## src/rtl/rab_lookup_ctrl_pkg.sv

```systemverilog
// Shared types for the RAB lookup controller: FSM state encoding and the
// registered lookup-result record.
package rab_lookup_ctrl_pkg;

  // Widest physical address the result record can carry.
  localparam int RAB_PHYS_AW = 40;

  // Channel indices used by the two-way arbiter (bit 0 = write, bit 1 = read).
  localparam int RAB_CH_WR = 0;
  localparam int RAB_CH_RD = 1;

  typedef enum logic [1:0] {
    RAB_IDLE   = 2'd0,
    RAB_LOOKUP = 2'd1,
    RAB_RESP   = 2'd2
  } rab_state_e;

  // Outcome of one lookup, captured during LOOKUP and held through RESP.
  typedef struct packed {
    logic                   miss;
    logic                   multi;
    logic                   prot;
    logic                   coherent;
    logic [RAB_PHYS_AW-1:0] addr;
  } rab_result_t;

endpackage

```

## src/rtl/rab_lookup_ctrl_if.sv

```systemverilog
// Bundle of the request, slice-array and result channels of the lookup
// controller. Handshake rule on every valid/ready pair: a transfer happens in
// the cycle where valid and ready are both 1 at the rising clock edge; the
// payload travels with valid and is held by the source until that edge.
interface rab_lookup_ctrl_if #(
  parameter int N_SLICES        = 16,
  parameter int ADDR_WIDTH_VIRT = 32,
  parameter int ADDR_WIDTH_PHYS = 40,
  parameter int ID_WIDTH        = 8
);
  // write request channel
  logic                       wr_valid_i;
  logic                       wr_ready_o;
  logic [ADDR_WIDTH_VIRT-1:0] wr_addr_i;
  logic [7:0]                 wr_len_i;
  logic [2:0]                 wr_size_i;
  logic [ID_WIDTH-1:0]        wr_id_i;
  // read request channel
  logic                       rd_valid_i;
  logic                       rd_ready_o;
  logic [ADDR_WIDTH_VIRT-1:0] rd_addr_i;
  logic [7:0]                 rd_len_i;
  logic [2:0]                 rd_size_i;
  logic [ID_WIDTH-1:0]        rd_id_i;
  // lookup request towards the slice array
  logic                       int_rw_o;
  logic [ADDR_WIDTH_VIRT-1:0] int_addr_min_o;
  logic [ADDR_WIDTH_VIRT-1:0] int_addr_max_o;
  // lookup result from the slice array
  logic [N_SLICES-1:0]        hit_i;
  logic [N_SLICES-1:0]        prot_i;
  logic                       multiple_hit_i;
  logic                       cache_coherent_i;
  logic [ADDR_WIDTH_PHYS-1:0] out_addr_i;
  // result channel
  logic                       res_valid_o;
  logic                       res_ready_i;
  logic                       res_rw_o;
  logic [ID_WIDTH-1:0]        res_id_o;
  logic [ADDR_WIDTH_PHYS-1:0] res_addr_o;
  logic                       res_miss_o;
  logic                       res_prot_o;
  logic                       res_multi_o;
  logic                       res_coherent_o;

  // Environment side: issues requests, answers lookups, consumes results.
  modport master (
    output wr_valid_i, wr_addr_i, wr_len_i, wr_size_i, wr_id_i,
    input  wr_ready_o,
    output rd_valid_i, rd_addr_i, rd_len_i, rd_size_i, rd_id_i,
    input  rd_ready_o,
    input  int_rw_o, int_addr_min_o, int_addr_max_o,
    output hit_i, prot_i, multiple_hit_i, cache_coherent_i, out_addr_i,
    input  res_valid_o, res_rw_o, res_id_o, res_addr_o,
    input  res_miss_o, res_prot_o, res_multi_o, res_coherent_o,
    output res_ready_i
  );

  // Controller side.
  modport slave (
    input  wr_valid_i, wr_addr_i, wr_len_i, wr_size_i, wr_id_i,
    output wr_ready_o,
    input  rd_valid_i, rd_addr_i, rd_len_i, rd_size_i, rd_id_i,
    output rd_ready_o,
    output int_rw_o, int_addr_min_o, int_addr_max_o,
    input  hit_i, prot_i, multiple_hit_i, cache_coherent_i, out_addr_i,
    output res_valid_o, res_rw_o, res_id_o, res_addr_o,
    output res_miss_o, res_prot_o, res_multi_o, res_coherent_o,
    input  res_ready_i
  );

endinterface

```

## src/rtl/rab_rr_arb2.sv

```systemverilog
// Two-requester round-robin arbiter. Bit 0 is the write channel, bit 1 the
// read channel. A grant is also the handshake (ready = grant, and a grant is
// only given to a valid requester), so the pointer moves on every grant.
module rab_rr_arb2
  import rab_lookup_ctrl_pkg::*;
(
  input  logic       clk,
  input  logic       rst_n,
  input  logic       en,
  input  logic [1:0] req,
  output logic [1:0] gnt
);

  // 1 when the read channel was granted last, so write has priority next.
  logic last_rd_q;

  // Lone requester wins; on contention the channel not granted last wins.
  always_comb begin
    gnt            = 2'b00;
    gnt[RAB_CH_WR] = en && req[RAB_CH_WR] && (!req[RAB_CH_RD] || last_rd_q);
    gnt[RAB_CH_RD] = en && req[RAB_CH_RD] && (!req[RAB_CH_WR] || !last_rd_q);
  end

  // Remember who was granted; reset leaves write as the first winner.
  always_ff @(posedge clk) begin
    if (!rst_n) begin
      last_rd_q <= 1'b1;
    end else if (gnt[RAB_CH_WR]) begin
      last_rd_q <= 1'b0;
    end else if (gnt[RAB_CH_RD]) begin
      last_rd_q <= 1'b1;
    end
  end

endmodule

```

## src/rtl/rab_lookup_ctrl.sv

```systemverilog
// RAB lookup controller: arbitrates read/write requests, presents the address
// range of the accepted burst to the slice array, captures the lookup outcome
// and hands it out on the result channel. One request in flight at a time:
// IDLE (accept) -> LOOKUP (sample slice array) -> RESP (wait for res_ready_i).
module rab_lookup_ctrl
  import rab_lookup_ctrl_pkg::*;
#(
  parameter int N_SLICES        = 16,
  parameter int ADDR_WIDTH_VIRT = 32,
  parameter int ADDR_WIDTH_PHYS = 40,
  parameter int ID_WIDTH        = 8
)(
  input  logic             Clk_CI,
  input  logic             Rst_RBI,
  rab_lookup_ctrl_if.slave bus,
  output rab_state_e       dbg_state
);

  localparam int AW = ADDR_WIDTH_VIRT;

  rab_state_e          state_q, state_d;
  logic [1:0]          req, gnt;
  logic                arb_en;

  logic                sel_rd;
  logic [AW-1:0]       sel_addr;
  logic [7:0]          sel_len;
  logic [2:0]          sel_size;
  logic [ID_WIDTH-1:0] sel_id;
  logic [AW:0]         span, sum;
  logic [AW-1:0]       addr_max;

  logic                rw_q;
  logic [ID_WIDTH-1:0] id_q;
  logic [AW-1:0]       amin_q, amax_q;

  logic [N_SLICES-1:0] hit, prot;
  rab_result_t         res_q, res_d;

  assign req    = {bus.rd_valid_i, bus.wr_valid_i};
  // Ready is withheld outside IDLE and while reset is asserted.
  assign arb_en = Rst_RBI && (state_q == RAB_IDLE);

  rab_rr_arb2 u_arb (
    .clk   (Clk_CI),
    .rst_n (Rst_RBI),
    .en    (arb_en),
    .req   (req),
    .gnt   (gnt)
  );

  assign bus.wr_ready_o = gnt[RAB_CH_WR];
  assign bus.rd_ready_o = gnt[RAB_CH_RD];

  // Select the granted channel and compute the last byte of its burst; the
  // extra top bit catches a burst running past the end of the address space.
  always_comb begin
    sel_rd   = gnt[RAB_CH_RD];
    sel_addr = sel_rd ? bus.rd_addr_i : bus.wr_addr_i;
    sel_len  = sel_rd ? bus.rd_len_i  : bus.wr_len_i;
    sel_size = sel_rd ? bus.rd_size_i : bus.wr_size_i;
    sel_id   = sel_rd ? bus.rd_id_i   : bus.wr_id_i;
    span     = ((AW+1)'(sel_len) + (AW+1)'(1)) << sel_size;
    sum      = {1'b0, sel_addr} + span - (AW+1)'(1);
    addr_max = sum[AW] ? {AW{1'b1}} : sum[AW-1:0];
  end

  // Capture the accepted request; it keeps driving the slice array afterwards.
  always_ff @(posedge Clk_CI) begin
    if (!Rst_RBI) begin
      rw_q   <= 1'b0;
      id_q   <= '0;
      amin_q <= '0;
      amax_q <= '0;
    end else if (|gnt) begin
      rw_q   <= gnt[RAB_CH_WR];
      id_q   <= sel_id;
      amin_q <= sel_addr;
      amax_q <= addr_max;
    end
  end

  // FSM state register.
  always_ff @(posedge Clk_CI) begin
    if (!Rst_RBI) begin
      state_q <= RAB_IDLE;
    end else begin
      state_q <= state_d;
    end
  end

  // FSM next-state logic.
  always_comb begin
    state_d = state_q;
    case (state_q)
      RAB_IDLE:   if (|gnt) state_d = RAB_LOOKUP;
      RAB_LOOKUP: state_d = RAB_RESP;
      RAB_RESP:   if (bus.res_ready_i) state_d = RAB_IDLE;
      default:    state_d = RAB_IDLE;
    endcase
  end

  assign hit  = bus.hit_i;
  assign prot = bus.prot_i;

  // Interpret the slice-array answer; a miss or an ambiguous hit yields no
  // usable translation, so address and coherency are forced to 0.
  always_comb begin
    res_d          = '0;
    res_d.miss     = (hit == '0);
    res_d.multi    = bus.multiple_hit_i;
    res_d.prot     = |(hit & prot);
    if (!res_d.miss && !res_d.multi) begin
      res_d.addr     = RAB_PHYS_AW'(bus.out_addr_i);
      res_d.coherent = bus.cache_coherent_i;
    end
  end

  // Result register: loaded once in LOOKUP, then frozen through RESP.
  always_ff @(posedge Clk_CI) begin
    if (!Rst_RBI) begin
      res_q <= '0;
    end else if (state_q == RAB_LOOKUP) begin
      res_q <= res_d;
    end
  end

  assign bus.int_rw_o       = rw_q;
  assign bus.int_addr_min_o = amin_q;
  assign bus.int_addr_max_o = amax_q;

  assign bus.res_valid_o    = (state_q == RAB_RESP);
  assign bus.res_rw_o       = rw_q;
  assign bus.res_id_o       = id_q;
  assign bus.res_addr_o     = ADDR_WIDTH_PHYS'(res_q.addr);
  assign bus.res_miss_o     = res_q.miss;
  assign bus.res_prot_o     = res_q.prot;
  assign bus.res_multi_o    = res_q.multi;
  assign bus.res_coherent_o = res_q.coherent;

  assign dbg_state = state_q;

endmodule

```

## src/flat_wrapper.sv

```systemverilog
// flat-port wrapper written by rule: the top's interface ports become plain ports
module rab_lookup_ctrl_flat import rab_lookup_ctrl_pkg::*;
#(
  parameter int N_SLICES        = 16,
  parameter int ADDR_WIDTH_VIRT = 32,
  parameter int ADDR_WIDTH_PHYS = 40,
  parameter int ID_WIDTH        = 8
)
  (Clk_CI, Rst_RBI, dbg_state, bus_wr_valid_i, bus_wr_addr_i, bus_wr_len_i, bus_wr_size_i, bus_wr_id_i, bus_wr_ready_o, bus_rd_valid_i, bus_rd_addr_i, bus_rd_len_i, bus_rd_size_i, bus_rd_id_i, bus_rd_ready_o, bus_int_rw_o, bus_int_addr_min_o, bus_int_addr_max_o, bus_hit_i, bus_prot_i, bus_multiple_hit_i, bus_cache_coherent_i, bus_out_addr_i, bus_res_valid_o, bus_res_rw_o, bus_res_id_o, bus_res_addr_o, bus_res_miss_o, bus_res_prot_o, bus_res_multi_o, bus_res_coherent_o, bus_res_ready_i);
  rab_lookup_ctrl_if #(.N_SLICES(N_SLICES), .ADDR_WIDTH_VIRT(ADDR_WIDTH_VIRT), .ADDR_WIDTH_PHYS(ADDR_WIDTH_PHYS), .ID_WIDTH(ID_WIDTH)) bus_i ();
  input  logic Clk_CI;
  input  logic Rst_RBI;
  output rab_state_e dbg_state;
  input wire logic [$bits(bus_i.wr_valid_i)-1:0] bus_wr_valid_i;
  input wire logic [$bits(bus_i.wr_addr_i)-1:0] bus_wr_addr_i;
  input wire logic [$bits(bus_i.wr_len_i)-1:0] bus_wr_len_i;
  input wire logic [$bits(bus_i.wr_size_i)-1:0] bus_wr_size_i;
  input wire logic [$bits(bus_i.wr_id_i)-1:0] bus_wr_id_i;
  output wire logic [$bits(bus_i.wr_ready_o)-1:0] bus_wr_ready_o;
  input wire logic [$bits(bus_i.rd_valid_i)-1:0] bus_rd_valid_i;
  input wire logic [$bits(bus_i.rd_addr_i)-1:0] bus_rd_addr_i;
  input wire logic [$bits(bus_i.rd_len_i)-1:0] bus_rd_len_i;
  input wire logic [$bits(bus_i.rd_size_i)-1:0] bus_rd_size_i;
  input wire logic [$bits(bus_i.rd_id_i)-1:0] bus_rd_id_i;
  output wire logic [$bits(bus_i.rd_ready_o)-1:0] bus_rd_ready_o;
  output wire logic [$bits(bus_i.int_rw_o)-1:0] bus_int_rw_o;
  output wire logic [$bits(bus_i.int_addr_min_o)-1:0] bus_int_addr_min_o;
  output wire logic [$bits(bus_i.int_addr_max_o)-1:0] bus_int_addr_max_o;
  input wire logic [$bits(bus_i.hit_i)-1:0] bus_hit_i;
  input wire logic [$bits(bus_i.prot_i)-1:0] bus_prot_i;
  input wire logic [$bits(bus_i.multiple_hit_i)-1:0] bus_multiple_hit_i;
  input wire logic [$bits(bus_i.cache_coherent_i)-1:0] bus_cache_coherent_i;
  input wire logic [$bits(bus_i.out_addr_i)-1:0] bus_out_addr_i;
  output wire logic [$bits(bus_i.res_valid_o)-1:0] bus_res_valid_o;
  output wire logic [$bits(bus_i.res_rw_o)-1:0] bus_res_rw_o;
  output wire logic [$bits(bus_i.res_id_o)-1:0] bus_res_id_o;
  output wire logic [$bits(bus_i.res_addr_o)-1:0] bus_res_addr_o;
  output wire logic [$bits(bus_i.res_miss_o)-1:0] bus_res_miss_o;
  output wire logic [$bits(bus_i.res_prot_o)-1:0] bus_res_prot_o;
  output wire logic [$bits(bus_i.res_multi_o)-1:0] bus_res_multi_o;
  output wire logic [$bits(bus_i.res_coherent_o)-1:0] bus_res_coherent_o;
  input wire logic [$bits(bus_i.res_ready_i)-1:0] bus_res_ready_i;
  assign bus_i.wr_valid_i = bus_wr_valid_i;
  assign bus_i.wr_addr_i = bus_wr_addr_i;
  assign bus_i.wr_len_i = bus_wr_len_i;
  assign bus_i.wr_size_i = bus_wr_size_i;
  assign bus_i.wr_id_i = bus_wr_id_i;
  assign bus_wr_ready_o = bus_i.wr_ready_o;
  assign bus_i.rd_valid_i = bus_rd_valid_i;
  assign bus_i.rd_addr_i = bus_rd_addr_i;
  assign bus_i.rd_len_i = bus_rd_len_i;
  assign bus_i.rd_size_i = bus_rd_size_i;
  assign bus_i.rd_id_i = bus_rd_id_i;
  assign bus_rd_ready_o = bus_i.rd_ready_o;
  assign bus_int_rw_o = bus_i.int_rw_o;
  assign bus_int_addr_min_o = bus_i.int_addr_min_o;
  assign bus_int_addr_max_o = bus_i.int_addr_max_o;
  assign bus_i.hit_i = bus_hit_i;
  assign bus_i.prot_i = bus_prot_i;
  assign bus_i.multiple_hit_i = bus_multiple_hit_i;
  assign bus_i.cache_coherent_i = bus_cache_coherent_i;
  assign bus_i.out_addr_i = bus_out_addr_i;
  assign bus_res_valid_o = bus_i.res_valid_o;
  assign bus_res_rw_o = bus_i.res_rw_o;
  assign bus_res_id_o = bus_i.res_id_o;
  assign bus_res_addr_o = bus_i.res_addr_o;
  assign bus_res_miss_o = bus_i.res_miss_o;
  assign bus_res_prot_o = bus_i.res_prot_o;
  assign bus_res_multi_o = bus_i.res_multi_o;
  assign bus_res_coherent_o = bus_i.res_coherent_o;
  assign bus_i.res_ready_i = bus_res_ready_i;
  rab_lookup_ctrl #(.N_SLICES(N_SLICES), .ADDR_WIDTH_VIRT(ADDR_WIDTH_VIRT), .ADDR_WIDTH_PHYS(ADDR_WIDTH_PHYS), .ID_WIDTH(ID_WIDTH)) u_core (.Clk_CI(Clk_CI), .Rst_RBI(Rst_RBI), .bus(bus_i), .dbg_state(dbg_state));
endmodule
```

## config.mk

```make
export PLATFORM = asap7
export DESIGN_NAME = rab_lookup_ctrl_flat
export DESIGN_NICKNAME = d
export VERILOG_FILES = /design/src/rtl/rab_lookup_ctrl_pkg.sv /design/src/rtl/rab_lookup_ctrl_if.sv /design/src/rtl/rab_rr_arb2.sv /design/src/rtl/rab_lookup_ctrl.sv /design/src/flat_wrapper.sv
export SDC_FILE = /design/constraint.sdc
export NUM_CORES = 1
export LEC_CHECK = 0
export ABC_CLOCK_PERIOD_IN_PS = 3860
export BUFFER_PORTS_ARGS = -buffer_cell BUFx2_ASAP7_75t_R
export CAP_MARGIN = 20
export CORE_UTILIZATION = 45
export CORNER = WC
export DETAILED_ROUTE_END_ITERATION = 12
export PLACE_DENSITY = 0.75
export SKIP_LAST_GASP = 1
export SYNTH_ARGS = -nofsm -noshare
export SYNTH_HDL_FRONTEND = slang
export SYNTH_SLANG_ARGS = --single-unit
export TNS_END_PERCENT = 100
```

## constraint.sdc

```tcl
# times in ps, capacitances in fF
create_clock -name Clk_CI -period 3860 [get_ports Clk_CI]
set_input_delay 772 -clock Clk_CI [delete_from_list [all_inputs] [get_ports Clk_CI]]
set_output_delay 772 -clock Clk_CI [all_outputs]
set_load 3 [all_outputs]
```

==> impl_metrics.json, run 1 <==
{
  "outcome": "finished, final reports clean",
  "cts_setup_buffers": 0,
  "dominantRegCellSynth": "DFFHQNx1_ASAP7_75t_R",
  "drv.max_cap_violation_count": 0,
  "timing.final.setup_violations": 0,
  "die-width_um": 20.4,
  "hold_ep": "u_core.bus.int_addr_max_o[14]",
  "synth.cell_area_um2": 153,
  "critical_path.reg2reg.endpoint": "u_core.bus.int_addr_max_o[21]",
  "r2r_cells": 21,
  "area_overhead_vs_synth_pct": 15.2,
  "total_leakage_power_nw": 2130,
  "io_buffer_count": 303,
  "critical-path-max-stage-delay_ps": 104,
  "grt_pass1_wl_um": 5820,
  "post_layout_nonfiller_instances": 1673,
  "drive_gt1_share_pct": 48.7,
  "worst_ep_arrival_time_ps": 2149,
  "netlist_instances": 1319,
  "dp_cells": 1641,
  "syn_nets": 1502,
  "mostFrequentLayoutCell": "BUFx2_ASAP7_75t_R",
  "rows": 67,
  "tritoncts_num_sinks": 120,
  "yosys.area_share.simple_pct": 26.2,
  "worstPathRequired_ps": 3968,
  "placed_area_um2": 170,
  "r2r_setup_slack_ps": 2468,
  "finalWirelength_um": 3870,
  "routed-via-count": 12700,
  "most-common-layout-cells": "BUFx2_ASAP7_75t_R, INVx1_ASAP7_75t_R, AND2x2_ASAP7_75t_R",
  "h-tree-depth": 4,
  "actual_slew_at_the_worst_max_slew_pin_ps": 264,
  "grt_start_max_net_pins": 69,
  "grt_pass1_vias": 11400,
  "avgViaCountPerCell": 7.57,
  "gp_congestion": 0.573,
  "crit_path_leading_delay_family": "compound AO/OA/AOI/OAI gates",
  "crit_path_max_fanout": 59,
  "cp_cell_sequence": "BUFx3 > NAND3x2 > AO211x2 > INVx3 > NAND2x1 > NAND2x1 > BUFx2 > OR3x1 > NAND2x1 > OAI21x1 > OA211x2 > FAx1 > INVx1 > FAx1 > AO221x1 > AND4x1 > OR3x1 > AOI211x1 > OA31x2 > AO21x1 > OA211x2 > AO211x2",
  "grtUsageTotal_pct": 10.9,
  "num_antenna_cells": 0,
  "initial_core_util_pct": 46.0,
  "floorplan.io_pins": 304,
  "layout.cell_area.non_filler_um2": 176,
  "max-clock-path-buffers": 2,
  "power_density_nw_per_um2": 701,
  "cts-hold-fix-buffers": 0,
  "finalCritPeriodShare_pct": 52.9,
  "numCtsBuffers": 17,
  "clk_root_buffer_cell": "BUFx4_ASAP7_75t_R",
  "worst_hold_startpoint": "u_core.bus.int_addr_max_o[14]",
  "main_combinational_cell_family_by_area_after_synthesis": "compound AO/OA/AOI/OAI gates",
  "first_pass_iters": 4,
  "hold_viol_final": 0,
  "ys.warnings.count": 1,
  "grt_remaining_overflow": 0,
  "critPathSlowestCell": "AO21x1_ASAP7_75t_R",
  "synth.ff_latch_count": 120,
  "core_area_um2": 332,
  "rr_startpoint": "u_core.dbg_state[1]",
  "final_net_count": 1709,
  "clock.fmax_mhz": 490,
  "ys_types": 49,
  "final.setup_skew_ps": 8.09,
  "period_needed_ps": 2041,
  "detailedPlacementHpwl_um": 3080,
  "synth.yosys.seq_area_share_pct": 22.9,
  "critPathLaunchType": "input port",
  "peak_supply_drop_mv": 0.280,
  "timing.critical_path.mode_cell": "NAND2x1_ASAP7_75t_R",
  "path_class": "in2reg",
  "initialDrtViolationCount": 347,
  "synth_compound_area_share_pct": 32.8,
  "synth.avg_cell_area_um2": 0.116,
  "timing.critical_path.buf_inv": 4,
  "die-area_um2": 417,
  "grt_setup_unrepaired": "false",
  "chipHeight_um": 20.4,
  "final_slew_violations": 0,
  "clkLatencyLatePin_ps": 124,
  "post_cts_resized": 0,
  "clkSlewWorstSetupHoldPaths_ps": 22,
  "postSynth.asyncResetShare_pct": 0,
  "arithmetic_cell_share_of_the_synthesized_area_counting_full_adders_half_adders_and_majority_gates_pct": 0.525,
  "final_antenna_net_count": 0,
  "finalSetupTns_ps": 0,
  "clock_tree_from_tritoncts": "done",
  "synth_xor_area_share_pct": 6.42,
  "critical_path.endpoint_type": "flop",
  "slew_headroom_pct": 17.4,
  "drcViolationCount": 0,
  "timing.hold.worst_path_depth": 1,
  "wl_per_cell_um": 2.31,
  "hold_path.class": "reg2reg"
}
cells by family (layout without fill, tap and decap cells):
group,Yosys count,count (layout)
simple gates,432,432
compound gates,406,406
buf+inv,295,515
flops,120,120
xor+xnor,61,61
fa+ha+maj,5,5
area by class of cell:
| cell class | instances | area, um^2 |
|---|---|---|
| Clock inverter | 10 | 1.14 |
| Tap cell | 134 | 3.91 |
| Sequential cell | 120 | 35.0 |
| Clock buffer | 22 | 4.72 |
| Fill cell | 1840 | 156 |
| Multi-Input combinational cell | 904 | 101 |
| Timing Repair Buffer | 312 | 22.8 |
| Inverter | 171 | 7.52 |
synth_stat cells, types with 2 or more instances:
master	n	share of area [%]
XOR2x2_ASAP7_75t_R	12	1.3
AO211x2_ASAP7_75t_R	5	0.76
FAx1_ASAP7_75t_R	2	0.27
BUFx3_ASAP7_75t_R	6	0.34
INVx1_ASAP7_75t_R	170	4.9
BUFx2_ASAP7_75t_R	112	5.3
NAND3x1_ASAP7_75t_R	6	0.63
BUFx6f_ASAP7_75t_R	4	0.38
AND3x1_ASAP7_75t_R	39	2.2
OA22x2_ASAP7_75t_R	4	0.38
OR5x1_ASAP7_75t_R	6	0.46
AO31x2_ASAP7_75t_R	5	0.76
OR3x1_ASAP7_75t_R	45	2.6
AO221x1_ASAP7_75t_R	11	1.1
XNOR2x2_ASAP7_75t_R	48	5.0
AO21x1_ASAP7_75t_R	73	4.2
AO33x2_ASAP7_75t_R	2	0.19
AOI22x1_ASAP7_75t_R	6	0.57
OR4x1_ASAP7_75t_R	29	1.9
NOR2x1_ASAP7_75t_R	28	1.6
OA31x2_ASAP7_75t_R	12	1.7
NAND2x1_ASAP7_75t_R	83	4.8
OAI21x1_ASAP7_75t_R	14	1.1
MAJx2_ASAP7_75t_R	3	0.26
AOI221x1_ASAP7_75t_R	14	1.9
OA21x2_ASAP7_75t_R	71	4.7
AND5x1_ASAP7_75t_R	4	0.31
OA211x2_ASAP7_75t_R	73	5.6
AOI211x1_ASAP7_75t_R	10	1.1
AND4x1_ASAP7_75t_R	25	1.7
AO22x1_ASAP7_75t_R	50	4.3
AOI21x1_ASAP7_75t_R	34	2.6
OR2x2_ASAP7_75t_R	21	1.2
NOR3x1_ASAP7_75t_R	5	0.53
OAI22x1_ASAP7_75t_R	5	0.48
AO32x1_ASAP7_75t_R	11	0.84
OA222x2_ASAP7_75t_R	2	0.23
AND2x2_ASAP7_75t_R	138	7.9
AO21x2_ASAP7_75t_R	2	0.13
DFFHQNx1_ASAP7_75t_R	120	23
state kept, by name (all words and copies together), names as in the netlist, 2 cells and up:
register / flops
u_core.bus.int_addr_min_o: 32
u_core.bus.res_addr_o: 40
u_core.bus.res_id_o: 8
u_core.bus.int_addr_max_o: 32
u_core.dbg_state: 2
worst max-delay path by stage:
stage               startpoint                             to  cells past startpoint
floorplan              Rst_RBI  u_core.bus.int_addr_max_o[25]                     26
global placement       Rst_RBI  u_core.bus.int_addr_max_o[21]                     22
detailed placement     Rst_RBI  u_core.bus.int_addr_max_o[21]                     22
CTS                    Rst_RBI  u_core.bus.int_addr_max_o[21]                     22
global route           Rst_RBI  u_core.bus.int_addr_max_o[21]                     22
finish                 Rst_RBI  u_core.bus.int_addr_max_o[21]                     22
power by group:
group	total, mW	switching [mW]	internal (mW)
Sequential	0.0347	0.00128	0.0331
Clock	0.0348	0.0133	0.0214
Combinational	0.0537	0.0265	0.0256
through the flow:
| step | setup slack [ps] | hold slack, ps | utilization [%] | total power [mW] |
|---|---|---|---|---|
| 2_1_floorplan | 1924 | 84.5 | - | 0.0807 |
| 3_3_place_gp | 1737 | 89.5 | 51.2 | 0.0888 |
| 3_5_place_dp | 1711 | 89.6 | 51.2 | 0.0892 |
| 4_1_cts | 1838 | 90.8 | 52.9 | 0.124 |
| 5_1_grt | 1773 | 92.9 | 52.9 | 0.127 |
| 6_report | 1819 | 90.3 | 52.9 | 0.123 |
metal layers:
| metal | routed length, um | up-vias | global-route usage (%) |
|---|---|---|---|
| M2 | 1480 | 6663 | 25.2 |
| M4 | 489 | 133 | 3.58 |
| M7 | 0 | - | 0 |
| M5 | 119 | 0 | 2.39 |
| M6 | 0 | 0 | 0 |
| M3 | 1780 | 883 | 21.6 |
| M1 | - | 4984 | - |
worst reg2reg max path: stages, from the launching register on:
cell and delay (ps):
DFFHQNx1_ASAP7_75t_R 112, NAND3x2_ASAP7_75t_R 48, AO211x2_ASAP7_75t_R 95, INVx3_ASAP7_75t_R 92, NAND2x1_ASAP7_75t_R 130, NAND2x1_ASAP7_75t_R 26, BUFx2_ASAP7_75t_R 76, OR3x1_ASAP7_75t_R 69
NAND2x1_ASAP7_75t_R 36, OAI21x1_ASAP7_75t_R 24, OA211x2_ASAP7_75t_R 63, FAx1_ASAP7_75t_R 46, INVx1_ASAP7_75t_R 33, FAx1_ASAP7_75t_R 45, AO221x1_ASAP7_75t_R 53, AND4x1_ASAP7_75t_R 48
OR3x1_ASAP7_75t_R 43, AOI211x1_ASAP7_75t_R 41, OA31x2_ASAP7_75t_R 59, AO21x1_ASAP7_75t_R 104, OA211x2_ASAP7_75t_R 105, AO211x2_ASAP7_75t_R 37
Note: power is estimated with default switching activity, not from simulation.
==> run 2: changes to the inputs <==
--- a/config.mk
+++ b/config.mk
@@ -5,7 +5,7 @@
 export SDC_FILE = /design/constraint.sdc
 export NUM_CORES = 1
 export LEC_CHECK = 0
-export ABC_CLOCK_PERIOD_IN_PS = 3860
+export ABC_CLOCK_PERIOD_IN_PS = 2080
 export BUFFER_PORTS_ARGS = -buffer_cell BUFx2_ASAP7_75t_R
 export CAP_MARGIN = 20
 export CORE_UTILIZATION = 45
==> constraint.sdc (replaced) <==
# times in ps, capacitances in fF
create_clock -name Clk_CI -period 2080 [get_ports Clk_CI]
set_input_delay 416 -clock Clk_CI [delete_from_list [all_inputs] [get_ports Clk_CI]]
set_output_delay 416 -clock Clk_CI [all_outputs]
set_load 3 [all_outputs]
==> run 2 against run 1 <==
  * Sequential share of layout area about the same
  * Cell area increased by 0.12%
  * Hold slack got worse by 0.83 ps
  * Clock-buffer cell count increased by 1
  * Total power increased by 83%
  * Die area unchanged
  * Combinational power increased by 83%
  * Global-route usage decreased by 0.051 points
  * Non-clock buffer count increased by 1
  * Sequential power increased by 85%
  * Clock power increased by 83%
  * Critical endpoint unchanged
==> impl_metrics.json, run 2 (same netlist as run 1, synthesis figures left out) <==
{
  "num_antenna_cells": 0,
  "timing.final.setup_violations": 0,
  "worst_ep_arrival_time_ps": 1766,
  "clock_tree_from_tritoncts": "done",
  "gp_congestion": 0.580,
  "slew_headroom_pct": 29.0,
  "power_density_nw_per_um2": 1280,
  "hold_viol_final": 0,
  "critPathLaunchType": "input port",
  "finalCoreUtilization_pct": 53.0,
  "finalCritPeriodShare_pct": 80.4,
  "most-common-layout-cells": "BUFx2_ASAP7_75t_R, INVx1_ASAP7_75t_R, AND2x2_ASAP7_75t_R",
  "finalSetupTns_ps": 0,
  "h-tree-depth": 4,
  "chipHeight_um": 20.4,
  "core_area_um2": 332,
  "grtUsageTotal_pct": 10.8,
  "r2r_cells": 21,
  "floorplan.io_pins": 304,
  "total_power_uw": 226,
  "path_class": "in2reg",
  "p_switching_uw": 75.9,
  "clkSlewWorstSetupHoldPaths_ps": 22,
  "period_needed_ps": 1672,
  "final.setup_skew_ps": 8.42,
  "worst-path-stages": 22,
  "drive_gt1_share_pct": 48.8,
  "sw_frac_of_total_pct": 33.6,
  "cp_cell_sequence": "BUFx3 > NAND3x2 > AO211x2 > INVx3 > BUFx2 > AND2x2 > AOI221x1 > OA31x2 > OA21x2 > INVx1 > NAND2x1 > FAx1 > INVx1 > FAx1 > AO221x1 > AND4x1 > OR3x1 > AOI211x1 > OA31x2 > AO21x1 > OA211x2 > AO211x2",
  "hold_path.class": "reg2reg",
  "grt_pass1_vias": 11400,
  "clock.fmax_mhz": 598,
  "intPower_uw": 148,
  "post_cts_resized": 0,
  "first_pass_iters": 4,
  "rows": 67,
  "wl_per_cell_um": 2.30,
  "grt_remaining_overflow": 0,
  "drv.max_cap_violation_count": 0,
  "clkLatencyLatePin_ps": 124,
  "timing.critical_path.buf_inv": 5,
  "die-width_um": 20.4,
  "cts_setup_buffers": 0,
  "grt_start_max_net_pins": 70,
  "final_net_count": 1710,
  "final_slew_violations": 0,
  "crit_path_max_fanout": 41,
  "cts-hold-fix-buffers": 0,
  "routed-via-count": 12600,
  "power_frac_comb_pct": 43.4,
  "clk_root_buffer_cell": "BUFx4_ASAP7_75t_R",
  "actual_slew_at_the_worst_max_slew_pin_ps": 227,
  "die-area_um2": 417,
  "crit_path_leading_delay_family": "compound AO/OA/AOI/OAI gates",
  "grt_setup_unrepaired": "false",
  "finalWirelength_um": 3840,
  "io_buffer_count": 303,
  "numCtsBuffers": 17,
  "critical_path.endpoint_type": "flop",
  "final.setup.worst_slack_ps": 408,
  "critical-path-max-stage-delay_ps": 119,
  "final_antenna_net_count": 0,
  "mostFrequentLayoutCell": "BUFx2_ASAP7_75t_R",
  "rr_startpoint": "u_core.dbg_state[1]",
  "avgViaCountPerCell": 7.51,
  "peak_supply_drop_mv": 0.563,
  "total_leakage_power_nw": 2130,
  "share_clk_of_total_power_pct": 28.2,
  "worstPathRequired_ps": 2174,
  "pre_cts_setup_slack_ps": 282,
  "grt_pass1_wl_um": 5800,
  "tritoncts_num_sinks": 120,
  "critPathSlowestCell": "AO21x1_ASAP7_75t_R",
  "initial_core_util_pct": 46.0,
  "drcViolationCount": 0,
  "start_point_of_the_critical_path": "Rst_RBI",
  "detailedPlacementHpwl_um": 3060,
  "worst_hold_startpoint": "u_core.u_arb.last_rd_q",
  "outcome": "finished, final reports clean",
  "sequentialPowerShare_pct": 28.4,
  "initialDrtViolationCount": 248,
  "area_overhead_vs_synth_pct": 15.3,
  "max-clock-path-buffers": 2,
  "largest_register_ffs": 40,
  "timing.hold.worst_path_depth": 1
}
==> run 2: power groups by stage <==
| stage | Clock (mW) | Sequential (mW) | Combinational (mW) |
|---|---|---|---|
| 6_report | 0.0637 | 0.0642 | 0.0981 |
| 5_1_grt | 0.0663 | 0.0644 | 0.103 |
| 3_5_place_dp | 0 | 0.0659 | 0.0980 |
| 3_3_place_gp | 0 | 0.0659 | 0.0972 |
| 4_1_cts | 0.0644 | 0.0642 | 0.0983 |
| 2_1_floorplan | 0 | 0.0656 | 0.0826 |
==> run 2: final cells by class <==
cell class | count | area (um^2)
fillers | 1779 | 156
multi-input cells | 904 | 101
flip-flops and latches | 120 | 35.0
repair buffers | 313 | 22.9
inverters | 171 | 7.52
clock buffers | 23 | 4.69
well taps | 134 | 3.91
clock inverters | 9 | 1.30
==> run 2: worst reg2reg max path, stage by stage, from the launching register on <==
cell                  delay (ps)
DFFHQNx1_ASAP7_75t_R         114
NAND3x2_ASAP7_75t_R           47
AO211x2_ASAP7_75t_R          116
INVx3_ASAP7_75t_R            101
BUFx2_ASAP7_75t_R            115
AND2x2_ASAP7_75t_R            64
AOI221x1_ASAP7_75t_R          41
OA31x2_ASAP7_75t_R            64
OA21x2_ASAP7_75t_R            41
INVx1_ASAP7_75t_R             27
NAND2x1_ASAP7_75t_R           34
FAx1_ASAP7_75t_R              42
INVx1_ASAP7_75t_R             30
FAx1_ASAP7_75t_R              37
AO221x1_ASAP7_75t_R           62
AND4x1_ASAP7_75t_R            30
OR3x1_ASAP7_75t_R             60
AOI211x1_ASAP7_75t_R          53
OA31x2_ASAP7_75t_R            77
AO21x1_ASAP7_75t_R           120
OA211x2_ASAP7_75t_R           74
AO211x2_ASAP7_75t_R           34
==> run 2: path summary, 6_finish.rpt <==
path | slack [ps] | end
worst max-delay path | 408 | u_core.bus.int_addr_max_o[21]
worst min-delay path | 90 | u_core.u_arb.last_rd_q
worst max register to register | 673 | u_core.bus.int_addr_max_o[21]
worst min register to register | 90 | u_core.u_arb.last_rd_q
==> run 2: through the flow <==
step	std cells	hold WS (ps)	instance area [um^2]
after detailed placement	1642	89.8	170
after global routing	1674	91.7	176
after CTS	1674	90.8	176
final	1674	89.5	176
after global placement	1642	89.5	170
after floorplan	1319	84.5	153
==> run 2: per-layer routing <==
metal	wire length [um]	vias up	global-route usage (%)
M2	1480	6630	25.3
M3	1740	823	20.8
M6	3	0	0
M5	151	2	3.00
M1	-	4985	-
M4	479	138	3.69
M7	0	-	0
==> run 3: changes to the inputs <==
--- a/config.mk
+++ b/config.mk
@@ -5,7 +5,7 @@
 export SDC_FILE = /design/constraint.sdc
 export NUM_CORES = 1
 export LEC_CHECK = 0
-export ABC_CLOCK_PERIOD_IN_PS = 2080
+export ABC_CLOCK_PERIOD_IN_PS = 1640
 export BUFFER_PORTS_ARGS = -buffer_cell BUFx2_ASAP7_75t_R
 export CAP_MARGIN = 20
 export CORE_UTILIZATION = 45
==> constraint.sdc (replaced) <==
# times in ps, capacitances in fF
create_clock -name Clk_CI -period 1640 [get_ports Clk_CI]
set_input_delay 328 -clock Clk_CI [delete_from_list [all_inputs] [get_ports Clk_CI]]
set_output_delay 328 -clock Clk_CI [all_outputs]
set_load 3 [all_outputs]
==> run 3 against run 2 <==
  * The flow now finishes with violations (max-slew violations)
  * Hold slack worse by 0.76 ps
  * Die area stayed put
  * Clock power is 36% higher
  * Utilization up 0.24 points
  * Sequential power grew 27%
  * Wire length is 0.91% higher
  * Sequential share of layout area decreased by 0.089 points
  * Final cell count barely moved
  * Register-to-register slack worse by 290 ps
  * Critical path depth fell by 4
  * Non-clock buffer count increased by 1
  * Via count grew 1.8%
  * Critical endpoint is now u_core.bus.int_addr_max_o[9]
  * Largest cell class unchanged
==> impl_metrics.json, run 3 (same netlist as run 1, synthesis figures left out) <==
{
  "outcome": "finished with violations",
  "violations_in_the_final_reports": "max-slew violations",
  "final_antenna_net_count": 0,
  "clock_tree_from_tritoncts": "done",
  "grt_remaining_overflow": 0,
  "tritoncts_num_sinks": 120,
  "cts-hold-fix-buffers": 0,
  "final.setup.worst_slack_ps": 268,
  "critPathLaunchType": "input port",
  "grt_start_max_net_pins": 108,
  "core_area_um2": 332,
  "timing.final.setup_violations": 0,
  "timing.hold.worst_path_depth": 1,
  "crit_path_max_fanout": 92,
  "actual_slew_at_the_worst_max_slew_pin_ps": 327,
  "h-tree-depth": 4,
  "drcViolationCount": 0,
  "clkSlewWorstSetupHoldPaths_ps": 22,
  "pre_cts_setup_slack_ps": 180,
  "num_antenna_cells": 0,
  "finalCritPeriodShare_pct": 83.6,
  "max-clock-path-buffers": 2,
  "rows": 67,
  "dp_cells": 1643,
  "chipHeight_um": 20.4,
  "grtUsageTotal_pct": 10.9,
  "finalWirelength_um": 3880,
  "mostFrequentLayoutCell": "BUFx2_ASAP7_75t_R",
  "timing.critical_path.buf_inv": 4,
  "clkLatencyLatePin_ps": 125,
  "final.setup_skew_ps": 8.80,
  "r2r_cells": 17,
  "die-width_um": 20.4,
  "post_layout_nonfiller_instances": 1675,
  "cts_setup_buffers": 0,
  "largest_register_ffs": 40,
  "most-common-layout-cells": "BUFx2_ASAP7_75t_R, INVx1_ASAP7_75t_R, AND2x2_ASAP7_75t_R",
  "rr_startpoint": "u_core.dbg_state[1]",
  "hold_viol_final": 0,
  "critical_path.endpoint_type": "flop",
  "clk_root_buffer_cell": "BUFx4_ASAP7_75t_R",
  "cp_cell_sequence": "BUFx3 > NAND3x2 > AO211x2 > BUFx6f > NAND2x1 > NAND2x1 > BUFx2 > AND5x1 > OR5x1 > OA22x2 > XNOR2x2 > AO33x2 > OR3x1 > AOI211x1 > OA31x2 > AO21x1 > BUFx2 > OA21x2",
  "drive_gt1_share_pct": 48.8,
  "peak_supply_drop_mv": 0.666,
  "die-area_um2": 417,
  "crit_path_leading_delay_family": "compound AO/OA/AOI/OAI gates",
  "final_slew_violations": 21,
  "numCtsBuffers": 17,
  "whs_ps": 88.7,
  "grt_pass1_vias": 11300,
  "grt_setup_unrepaired": "false",
  "final_net_count": 1711,
  "detailedPlacementHpwl_um": 3050,
  "initial_core_util_pct": 46.0,
  "path_class": "in2reg",
  "area_overhead_vs_synth_pct": 15.8,
  "io_buffer_count": 303,
  "critical-path-max-stage-delay_ps": 88,
  "routed-via-count": 12800,
  "finalSetupTns_ps": 0,
  "hold_ep": "u_core.u_arb.last_rd_q",
  "worst_hold_startpoint": "u_core.u_arb.last_rd_q",
  "clock.fmax_mhz": 729,
  "wl_per_cell_um": 2.32,
  "r2r_setup_slack_ps": 381,
  "worstPathRequired_ps": 1733,
  "critical_path.reg2reg.endpoint": "u_core.bus.int_addr_max_o[9]",
  "avgViaCountPerCell": 7.65,
  "grt_pass1_wl_um": 5840,
  "finalCoreUtilization_pct": 53.2,
  "slew_headroom_pct": -2.33,
  "post_cts_resized": 0,
  "floorplan.io_pins": 304,
  "drv.max_cap_violation_count": 0,
  "num-fill-cells": 1810,
  "gp_congestion": 0.581,
  "period_needed_ps": 1372,
  "critPathSlowestCell": "BUFx2_ASAP7_75t_R",
  "power_density_nw_per_um2": 1650,
  "initialDrtViolationCount": 332,
  "first_pass_iters": 4,
  "hold_path.class": "reg2reg",
  "total_leakage_power_nw": 2140,
  "worst_ep_arrival_time_ps": 1465
}
==> run 3: report_power, final <==
group | switching [mW] | internal (mW)
clock network | 0.0333 | 0.0534
registers | 0.00301 | 0.0780
logic | 0.0624 | 0.0603
total | 0.0987 | 0.192
==> run 3: layout make-up <==
class | count | area (um^2) | area share [%]
clock buffers | 21 | 4.88 | 2.76
clock inverters | 11 | 1.76 | 0.998
inverters | 171 | 7.52 | 4.26
multi-input cells | 904 | 101 | 56.9
flip-flops and latches | 120 | 35.0 | 19.8
well taps | 134 | 3.91 | 2.21
repair buffers | 314 | 23.0 | 13.0
==> run 3: through the flow <==
step           power [mW]  instance area (um^2)
2_1_floorplan       0.187                   153
3_3_place_gp        0.206                   170
3_5_place_dp        0.207                   170
4_1_cts             0.294                   177
5_1_grt             0.302                   177
6_report            0.293                   177
==> run 3: how the worst max path moves through the flow <==
stage,startpoint,endpoint,cells past startpoint
finish,Rst_RBI,u_core.bus.int_addr_max_o[9],18
global route,Rst_RBI,u_core.bus.int_addr_max_o[9],21
CTS,Rst_RBI,u_core.bus.int_addr_max_o[9],21
detailed placement,Rst_RBI,u_core.bus.int_addr_max_o[6],21
global placement,Rst_RBI,u_core.bus.int_addr_max_o[0],21
floorplan,Rst_RBI,u_core.bus.int_addr_max_o[25],26
==> run 3: worst register-to-register path, stage by stage (launching register included) <==
cell                  delay, ps
DFFHQNx1_ASAP7_75t_R        111
NAND3x2_ASAP7_75t_R          46
AO211x2_ASAP7_75t_R          54
BUFx6f_ASAP7_75t_R           59
NAND2x1_ASAP7_75t_R         155
NAND2x1_ASAP7_75t_R          53
BUFx2_ASAP7_75t_R            88
AND5x1_ASAP7_75t_R           78
OR5x1_ASAP7_75t_R            33
OA22x2_ASAP7_75t_R           42
XNOR2x2_ASAP7_75t_R          66
AO33x2_ASAP7_75t_R           64
OR3x1_ASAP7_75t_R            63
AOI211x1_ASAP7_75t_R         54
OA31x2_ASAP7_75t_R           77
AO21x1_ASAP7_75t_R           71
BUFx2_ASAP7_75t_R            73
OA21x2_ASAP7_75t_R           47
==> run 3: metal layers <==
metal / vias to the layer above / wire length [um] / GRT usage, %
M7: - / 0 / 0
M6: 0 / 3 / 0
M5: 6 / 115 / 2.24
M4: 145 / 464 / 3.47
M3: 903 / 1770 / 21.3
M2: 6767 / 1530 / 25.9
M1: 4987 / - / -
